===== src/rtl/counter_prog_limit_ovf.sv =====
// Programmable-limit up/down counter with wrap/saturate, sync load, fixed prescaler,
// and registered wrap pulse plus sticky overflow flag.
module counter_prog_limit_ovf #(
    parameter int N        = 3,
    parameter int LIMIT    = 4,
    parameter int PRESCALE = 1
) (
    input  logic         clk,
    input  logic         rst_n,
    input  logic         enable,
    input  logic         clear,
    input  logic         load,
    input  logic [N-1:0] load_val,
    input  logic         dir,
    input  logic         sat,
    input  logic         limit_we,
    input  logic [N-1:0] limit_in,
    input  logic         sticky_clr,
    output logic [N-1:0] Q,
    output logic [N-1:0] limit_q,
    output logic         overflow,
    output logic         pre_overflow,
    output logic         wrap_pulse,
    output logic         sticky_ovf
);

    // A one-bit prescaler is kept even for PRESCALE=1; it simply never leaves 0.
    localparam int            PW       = (PRESCALE > 1) ? $clog2(PRESCALE) : 1;
    localparam logic [PW-1:0] PRE_LAST = PW'(PRESCALE - 1);

    logic [N-1:0]  q_q, q_d;
    logic [N-1:0]  lim_q, lim_d;
    logic [PW-1:0] pre_q, pre_d;
    logic          wrap_q, wrap_d;
    logic          sticky_q, sticky_d;
    logic          step;
    logic          wrap_ev;

    assign step = enable && (pre_q == PRE_LAST);

    always_comb begin
        pre_d = pre_q;
        if (clear || load) begin
            pre_d = '0;
        end else if (enable) begin
            pre_d = (pre_q == PRE_LAST) ? '0 : pre_q + PW'(1);
        end
    end

    // Step compares against the current lim_q, so a limit write on the same edge
    // only affects later steps.
    always_comb begin
        q_d     = q_q;
        wrap_ev = 1'b0;
        if (clear) begin
            q_d = '0;
        end else if (load) begin
            q_d = load_val;
        end else if (step) begin
            if (!dir) begin
                if (q_q >= lim_q) begin
                    if (!sat) begin
                        q_d     = '0;
                        wrap_ev = 1'b1;
                    end
                end else begin
                    q_d = q_q + N'(1);
                end
            end else begin
                if (q_q == '0) begin
                    if (!sat) begin
                        q_d     = lim_q;
                        wrap_ev = 1'b1;
                    end
                end else begin
                    q_d = q_q - N'(1);
                end
            end
        end
    end

    always_comb begin
        lim_d    = limit_we ? limit_in : lim_q;
        wrap_d   = wrap_ev;
        sticky_d = (sticky_q && !sticky_clr) || wrap_ev;
    end

    always_ff @(posedge clk or negedge rst_n) begin
        if (!rst_n) begin
            q_q      <= '0;
            pre_q    <= '0;
            lim_q    <= N'(LIMIT);
            wrap_q   <= 1'b0;
            sticky_q <= 1'b0;
        end else begin
            q_q      <= q_d;
            pre_q    <= pre_d;
            lim_q    <= lim_d;
            wrap_q   <= wrap_d;
            sticky_q <= sticky_d;
        end
    end

    assign Q          = q_q;
    assign limit_q    = lim_q;
    assign wrap_pulse = wrap_q;
    assign sticky_ovf = sticky_q;

    // Exact compares: an up-counter parked above the limit reports neither flag.
    always_comb begin
        if (dir) begin
            overflow     = (q_q == '0);
            pre_overflow = (q_q == N'(1));
        end else begin
            overflow     = (q_q == lim_q);
            pre_overflow = (lim_q != '0) && (q_q == lim_q - N'(1));
        end
    end

endmodule


===== config.mk =====
export PLATFORM = ihp-sg13g2
export DESIGN_NAME = counter_prog_limit_ovf
export DESIGN_NICKNAME = d
export VERILOG_FILES = /design/src/rtl/counter_prog_limit_ovf.sv
export SDC_FILE = /design/constraint.sdc
export NUM_CORES = 1
export LEC_CHECK = 0
export BUFFER_PORTS_ARGS = -buffer_cell sg13g2_buf_2
export CAP_MARGIN = 0
export CORE_AREA = 17 17 80 83
export DETAILED_ROUTE_END_ITERATION = 8
export DIE_AREA = 0 0 97 100
export PLACE_DENSITY = 0.51
export SLEW_MARGIN = 0
export SYNTH_ARGS = -nofsm -noshare
export SYNTH_HDL_FRONTEND = slang
export SYNTH_SLANG_ARGS = --single-unit

===== constraint.sdc =====
create_clock -name clk -period 1.4 [get_ports clk]
set_input_delay 0.14 -clock clk [delete_from_list [all_inputs] [get_ports clk]]
set_output_delay 0.14 -clock clk [all_outputs]
set_load 0.05 [all_outputs]

==> flow_summary.ini, run 1 <==
[grt]
grt_pass1_vias = 809
grt_first_pass_wirelength_microns = 5000
antenna_found_initial = 0
grt_use_total = 0.0479
grt_max_degree = 9
gr-total-overflow = 0

[sta]
final-max-slew-violation-count = 0
fin_crit_sh = 0.919
fin_tns_setup_ns = 0
fin_ws_ns = 0.113
worst_pin_slew_ns = 0.208
grt_setup_unrepaired = no
finClkSkew_ns = 0.000180
period_needed_ns = 1.29
drv_fanout = 0
fmax_mhz = 777
finalHoldViolCount = 0
setup_viol = 0
slew_headroom = 0.917

[final_layout]
nNetsFinal = 144
drive_gt1_frac = 0.236
nFillCells = 259
area_delta_synth_final_pct = 18.3
antennaDiodeCount = 0

[route]
drt.antenna.violating_nets = 0
wl_metal2_microns = 1590
drc = 0
drt-initial-drc-count = 42
firstDrtPassIters = 4
via_per_inst = 5.91
wl_microns = 3070
wl_per_cell_microns = 24.1
dr_wl_metal4_microns = 24
vias = 750
dr_wl_metal3_microns = 1450

[place]
dp_worst_setup_slack_ns = 0.231
dpl.hpwl_microns = 2500
gp_congestion = 0.490
io_buffer_count = 24

[floorplanning]
die_h_microns = 100
core_area_sq_um = 3770
die_w_microns = 97
rows = 16
ioPinCount = 25
nWellTaps = 0
die-area_sq_um = 9700
start_util = 0.338

[clocking]
cts_made_buffers = 3
clockBufferDepth = 2
cts_sinks = 8
postCtsHoldBufs = 0
clockRootBuffer = buf_2
clock_latency_ns = 0.15
clk_pin_slew_ns = 0.05
htreeDepth = 1
cts_resized = 0
cts_tree = built
postCtsSetupRepairBufs = 0

[min_path]
hp-class = input port to flop

[setup_path]
cp_num_buf_inv = 1
end_kind = primary output
slowest_stage = dfrbpq_1
startpoint_type = flop
crit_top_cell = o21ai_1
required_ns = 1.26
cp_top_family = simple AND/OR/NAND/NOR gates
crit_chain = nor2b_1 -> nand3_1 -> o21ai_1 -> a22oi_1 -> o21ai_1 -> buf_2
critical_path_class = flop to primary output
critPathMaxFanout = 8
cp.arrival_ns = 1.15
max_stage_delay_ns = 0.26

[run_status]
status = finished clean

[logic_synthesis]
yosysUniqueCellTypes = 26
synth_area_per_cell_sq_um = 13.4
netlist_area_sq_um = 1280
yosysSeqAreaShare = 0.307
ys_seq_elements = 8
ys.warnings.count = 1
netlist_instances = 95
syn_nets = 110

[pwr]
p_int_w = 0.000466
clkPwrFrac = 0.134
p_per_area_nw_per_um2 = 453
p_sw_w = 0.000218
power_frac_seq = 0.519
combPwrFrac = 0.347
p_leak_nw = 145
peakVddDrop_mv = 0.740
swShare = 0.319

[job]
cap_viol_max_count = 0
-- metal layers --
metal   up-vias  track usage  part of all wire
Metal2      339        0.123              0.52
Metal5        -            0                 0
Metal3        4       0.0756              0.47
Metal1      407            -                 -
Metal4        0            0            0.0078
-- kinds of logic after synthesis --
kind of cell,share of synthesized area
compound gates,0.179
simple gates,0.369
xor+xnor,0.0114
mux,0.0426
flops,0.307
buf+inv,0.0909
-- cells in the mapped netlist (all sizes together) --
cell | count | area share
buf | 3 | 0.055
nor2 | 9 | 0.051
dfrbpq | 8 | 0.31
nor4 | 2 | 0.017
and4 | 1 | 0.011
nor3 | 7 | 0.050
xor2 | 1 | 0.011
a221oi | 5 | 0.057
or2 | 1 | 0.0071
nand2 | 6 | 0.037
nor2b | 5 | 0.036
and2 | 5 | 0.036
inv | 8 | 0.036
a22oi | 2 | 0.017
nand3b | 2 | 0.020
and3 | 2 | 0.020
o21ai | 10 | 0.071
nand4 | 1 | 0.0085
nand3 | 3 | 0.021
or3 | 2 | 0.020
mux2 | 3 | 0.043
a21oi | 2 | 0.014
a21o | 2 | 0.020
nand2b | 5 | 0.036
-- power groups by stage --
| stage | sequential, W | combinational [W] | clock [W] |
|---|---|---|---|
| floorplan | 0.000380 | 0.000154 | 0 |
| global placement | 0.000359 | 0.000239 | 0 |
| detailed placement | 0.000358 | 0.000237 | 0 |
| CTS | 0.000354 | 0.000238 | 0.0000938 |
| global route | 0.000359 | 0.000260 | 0.000103 |
| finish | 0.000355 | 0.000237 | 0.0000915 |
-- stage by stage --
stage	std cells	power [W]	util	hold slack (ns)	instance area, sq um
after floorplan	95	0.000534	-	0.212	1280
after global placement	124	0.000598	0.393	0.277	1480
after detailed placement	124	0.000596	0.393	0.277	1480
after CTS	127	0.000686	0.400	0.125	1510
after global routing	127	0.000723	0.400	0.136	1510
final	127	0.000684	0.400	0.129	1510
-- worst register-to-register path, delay by kind of cell (launching register included) --
family / cells / stage delay (ns)
DFF: 1 / 0.24
AOI/OAI and AO/OA: 3 / 0.39
buffers and inverters: 1 / 0.13
and+or+nand+nor: 2 / 0.29
-- worst paths after layout --
kind / endpoint / cells after the start / startpoint / slack, ns
max in group asynchronous: Q[0] / 1 / rst_n / 1.14
setup / recovery: pre_overflow / 6 / Q[0] / 0.11
hold reg to reg: sticky_ovf / 2 / sticky_ovf / 0.29
hold / removal: limit_q[2] / 2 / limit_in[2] / 0.13
setup reg to reg: Q[1] / 6 / Q[0] / 0.22
min in group asynchronous: limit_q[0] / 1 / rst_n / 0.24
-- placed cells by master, fill, tap and decap left out, types with 2 or more instances in the layout --
master    netlist  layout
buf_2           0      27
o21ai_1        10      10
nor2_1          9       9
buf_1           0       8
dfrbpq_1        8       7
inv_1           7       7
nor3_1          7       7
nor2b_1         5       5
nand2b_1        5       5
a221oi_1        5       5
and2_1          5       5
nand2_1         5       5
nand3_1         3       3
mux2_1          3       3
nand3b_1        2       2
a22oi_1         2       2
or3_1           2       2
a21o_1          2       2
and3_1          2       2
a21oi_1         2       2
nor4_1          2       2
-- flip-flops by register name (all words and copies together), names as in the netlist --
register    count
wrap_pulse      1
Q               3
sticky_ovf      1
limit_q         3
-- layout make-up --
class	count	area [sq um]	area share
Timing Repair Buffer	32	276	0.182
Clock buffer	3	27.2	0.0180
Multi-Input combinational cell	76	769	0.509
Sequential cell	8	394	0.261
Inverter	8	45.4	0.0300
Note: power is estimated with default switching activity, not from simulation.
==> run 2: changes to the inputs <==
==> constraint.sdc (replaced) <==
create_clock -name clk -period 1.4 [get_ports clk]
set_input_delay 0.21 -clock clk [delete_from_list [all_inputs] [get_ports clk]]
set_output_delay 0.21 -clock clk [all_outputs]
set_load 0.05 [all_outputs]
==> run 2 against run 1 <==
- critical path depth fell by 1
- total power rose by 2.9%
- cell count rose by 0.79%
- hold slack improved by 0.055 ns
- worst setup slack got worse by 0.020 ns
- via count rose by 5.9%
- fmax fell by 1.5%
- sequential power rose by 1%
- sequential share of layout area fell by 0.11 points
- register-to-register slack improved by 0.07 ns
- cell area rose by 1.8%
- wire length fell by 0.85%
==> flow_summary.ini, run 2 (synthesis results as in run 1) <==
[run_status]
status = finished clean

[grt]
antenna_found_initial = 0
use_metal2 = 0.115
use_metal3 = 0.0744
gr-total-overflow = 0
grt_max_degree = 9
grt_first_pass_wirelength_microns = 4950
busiest_layer = Metal2
grtUsagemetal4 = 0.00107
grt_pass1_vias = 821
grt_use_total = 0.0460

[final_layout]
drive_gt1_frac = 0.266
fin_cells = 128
antennaDiodeCount = 0
multiInputGateArea_sq_um = 773
fin_area_sq_um = 1540
nFillCells = 259
seq_area_sq_um = 399
layout_common_cells = 25 x buf_2, 10 x o21ai_1, 9 x nor2_1, 9 x buf_1
final_common_cell = buf_2
area_delta_synth_final_pct = 20.5
nNetsFinal = 144
utilization = 0.408

[sta]
worst_pin_slew_ns = 0.248
period_needed_ns = 1.31
grt_setup_unrepaired = no
drv_fanout = 0
finalHoldViolCount = 0
fin_tns_setup_ns = 0
final-max-slew-violation-count = 0
fmax_mhz = 765
setup_viol = 0
fin_ws_ns = 0.0931
fin_crit_sh = 0.933
slew_headroom = 0.901
finClkSkew_ns = 0.00484

[route]
drt-initial-drc-count = 46
firstDrtPassIters = 4
vias = 794
wl_per_cell_microns = 23.8
drc = 0
via_per_inst = 6.20
drt.antenna.violating_nets = 0
wl_microns = 3040

[clocking]
postCtsSetupRepairBufs = 0
cts_sinks = 8
htreeDepth = 1
clk_pin_slew_ns = 0.05
clockRootBuffer = buf_2
cts_tree = built
clock_latency_ns = 0.15
postCtsHoldBufs = 0
clockBufferDepth = 2
cts_made_buffers = 3

[setup_path]
r2r_end = Q[0]
max_stage_delay_ns = 0.25
startpoint_type = flop
critical_path_class = flop to primary output
slowest_stage = dfrbpq_2
worst-r2r-setup-slack_ns = 0.29
crit_chain = xor2_1 -> and4_1 -> a22oi_1 -> o21ai_1 -> buf_4
end_kind = primary output
reg2reg_depth = 5
worstReg2RegStart = limit_q[1]
critPathMaxFanout = 8
crit_start = limit_q[2]
cp.arrival_ns = 1.10
required_ns = 1.19
timing.critical_path.to = overflow

[place]
io_buffer_count = 24
placed_cell_area_sq_um = 1490
gp_congestion = 0.493
dpl.hpwl_microns = 2560
dp_worst_setup_slack_ns = 0.166
dp_cells = 124

[floorplanning]
die-area_sq_um = 9700
start_util = 0.338
die_w_microns = 97
rows = 16
die_h_microns = 100
core_area_sq_um = 3770
ioPinCount = 25
nWellTaps = 0

[job]
cap_viol_max_count = 0

[pwr]
p_leak_nw = 143
peakVddDrop_mv = 0.844
p_per_area_nw_per_um2 = 458

[min_path]
hp-class = input port to flop
run 2: per-stage QoR:
stage          power, W  hold slack [ns]
2_1_floorplan  0.000537            0.282
3_3_place_gp   0.000604            0.280
3_5_place_dp   0.000600            0.289
4_1_cts        0.000699            0.184
5_1_grt        0.000739            0.182
6_report       0.000704            0.184
run 2: worst max-delay path: cells and delay by family (launching register included):
family	cells	cell delay, ns
DFF	1	0.25
xor gates and xnor gates	1	0.15
buffers and inverters	1	0.15
AOI/OAI and AO/OA	2	0.21
and+or+nand+nor	1	0.18
run 2: worst min-delay path by stage:
stage	from	end	slack [ns]	cells after the start
after floorplan	limit_in[2]	limit_q[2]	0.28	1
after global placement	sticky_ovf	sticky_ovf	0.28	2
after detailed placement	sticky_ovf	sticky_ovf	0.29	2
after CTS	limit_in[2]	limit_q[2]	0.18	2
after global routing	limit_in[2]	limit_q[2]	0.18	2
final	limit_in[2]	limit_q[2]	0.18	2
run 2: power breakdown:
part | total, W | internal (W) | switching, W
logic | 0.000246 | 0.0000968 | 0.000149
clock network | 0.0000989 | 0.0000503 | 0.0000485
registers | 0.000359 | 0.000335 | 0.0000242
total | 0.000704 | 0.000482 | 0.000222
run 2: layer usage:
| metal | routed length (microns) | share of wire | vias to the layer above |
|---|---|---|---|
| Metal1 | - | - | 410 |
| Metal2 | 1470 | 0.48 | 366 |
| Metal3 | 1480 | 0.49 | 18 |
| Metal4 | 84 | 0.028 | 0 |
| Metal5 | 0 | 0 | - |
run 2: final cells by class:
class	count	share of cell area
clock buffer	4	0.0224
inverter	8	0.0295
multi-input combinational	76	0.502
sequential	8	0.259
timing repair buffer	32	0.186
run 2: repair_timing:
item,CTS,global route
setup endpoints to repair,1,2
pin swaps,0,3
hold endpoints to repair,0,0
resized for setup,1,3
==> run 3: changes to the inputs <==
--- a/config.mk
+++ b/config.mk
@@ -11,6 +11,7 @@
 export DETAILED_ROUTE_END_ITERATION = 8
 export DIE_AREA = 0 0 97 100
 export PLACE_DENSITY = 0.51
+export SETUP_SLACK_MARGIN = 0.4
 export SLEW_MARGIN = 0
 export SYNTH_ARGS = -nofsm -noshare
 export SYNTH_HDL_FRONTEND = slang
==> run 3 against run 2 <==
- sequential share of layout area is 2.4 points lower
- count of clock-buffer cells in the layout did not move
- cell count increased by 13%
- critical path type is now flop to flop
- wire length rose by 10%
==> flow_summary.ini, run 3 (synthesis results as in run 1) <==
[run_status]
status = finished clean

[setup_path]
startpoint_type = flop
end_kind = flop
critical_path_class = flop to flop
crit_chain = buf_8 -> nand2b_1 -> buf_1 -> buf_1 -> buf_2 -> nor2_2 -> o21ai_1 -> nand2_2 -> a221oi_1
cp.arrival_ns = 1.25
max_stage_delay_ns = 0.23
slowest_stage = dfrbpq_2
cp_top_family = compound AO/OA/AOI/OAI gates
cp_num_buf_inv = 4
critPathMaxFanout = 5
worstReg2RegStart = Q[0]
required_ns = 1.40
crit_start = Q[0]
crit_top_cell = buf_1

[pwr]
swShare = 0.317
combPwrFrac = 0.390
p_per_area_nw_per_um2 = 441
clkPwrFrac = 0.135
power_frac_seq = 0.475
p_int_w = 0.000514
peakVddDrop_mv = 2.52
p_sw_w = 0.000239
p_leak_nw = 132

[clocking]
clockRootBuffer = buf_2
cts_made_buffers = 3
clockBufferDepth = 2
cts_sinks = 8
clock_latency_ns = 0.15
clk_pin_slew_ns = 0.05
cts_tree = built
postCtsHoldBufs = 0
htreeDepth = 1

[final_layout]
nFillCells = 261
final_common_cell = buf_2
utilization = 0.452
drive_gt1_frac = 0.333
nNetsFinal = 160
layout_common_cells = 30 x buf_2, 18 x buf_1, 10 x o21ai_1
fin_area_sq_um = 1710
area_delta_synth_final_pct = 33.7
antennaDiodeCount = 0

[place]
io_buffer_count = 24
placed_cell_area_sq_um = 1490
dpl.hpwl_microns = 2480
gp_congestion = 0.473
dp_worst_setup_slack_ns = 0.208

[route]
vias = 853
firstDrtPassIters = 4
wl_microns = 3350
drt.antenna.violating_nets = 0
via_per_inst = 5.92
drt-initial-drc-count = 65
wl_per_cell_microns = 23.3
drc = 0

[floorplanning]
nWellTaps = 0
start_util = 0.338
die-area_sq_um = 9700
core_area_sq_um = 3770
ioPinCount = 25
rows = 16
die_w_microns = 97
die_h_microns = 100

[sta]
drv_fanout = 0
final-max-slew-violation-count = 0
fmax_mhz = 801
finClkSkew_ns = 0.00403
fin_tns_setup_ns = 0
worst_pin_slew_ns = 0.252
slew_headroom = 0.899
finalHoldViolCount = 0
fin_crit_sh = 0.891
fin_ws_ns = 0.152
grt_setup_unrepaired = yes
period_needed_ns = 1.25
setup_viol = 0

[grt]
grt_use_total = 0.0504
grt_pass1_vias = 859
antenna_found_initial = 0
gr-total-overflow = 0
grt_max_degree = 9
grt_first_pass_wirelength_microns = 5270

[min_path]
hp-class = input port to flop
min-delay-start = limit_in[2]

[job]
cap_viol_max_count = 0
run 3: changes by cell type in the layout (fill, tap and decap cells not counted), moves of 2 or more:
cell and delta:
inv_2 +2, dfrbpq_1 -2, dfrbpq_2 +2, inv_1 -2, buf_2 +5, buf_1 +9
run 3: worst register-to-register path, stage by stage (launching register included):
cell and delay (ns):
dfrbpq_2 0.23, buf_8 0.08, nand2b_1 0.08, buf_1 0.08, buf_1 0.07, buf_2 0.09, nor2_2 0.03, o21ai_1 0.16
nand2_2 0.11, a221oi_1 0.16
run 3: what timing repair did:
action | in CTS | in global routing
setup endpoints to repair | 7 | 7
resized for setup | 10 | 2
setup buffers | 15 | 2
pin swaps | 15 | 8
cloned | 0 | 0
hold endpoints to repair | 0 | 0
run 3: power by group through the flow:
stage               Combinational [W]  Clock, W  Sequential, W
floorplan                    0.000155         0       0.000386
global placement             0.000240         0       0.000366
detailed placement           0.000237         0       0.000365
finish                       0.000293  0.000102       0.000357
CTS                          0.000284  0.000106       0.000355
global route                 0.000316  0.000119       0.000358
run 3: routing by layer:
metal   track usage  vias up  wire length (microns)
Metal1            -      441                      -
Metal2        0.137      388                   1850
Metal3       0.0741       24                   1380
Metal4            0        0                    125
Metal5            0        -                      0
run 3: stage by stage:
| stage | hold slack, ns | power, W | std cells |
|---|---|---|---|
| finish | 0.184 | 0.000752 | 144 |
| global route | 0.160 | 0.000794 | 144 |
| CTS | 0.178 | 0.000745 | 142 |
| detailed placement | 0.282 | 0.000602 | 123 |
| global placement | 0.286 | 0.000606 | 123 |
| floorplan | 0.282 | 0.000541 | 95 |
run 3: path summary, 6_finish.rpt:
kind                               to  slack, ns  depth (start not counted)
max                              Q[1]       0.15                          9
min                        limit_q[2]       0.18                          2
max reg2reg                      Q[1]       0.15                          9
min reg2reg                sticky_ovf       0.30                          2
max in group asynchronous        Q[1]       1.07                          1
min in group asynchronous        Q[2]       0.31                          1
run 3: final cells by class:
cell class	instances	area [sq um]	area share
sequential	8	403	0.236
clock buffer	4	34.5	0.0202
timing repair buffer	48	435	0.255
multi-input combinational	76	786	0.460
inverter	8	49.0	0.0287
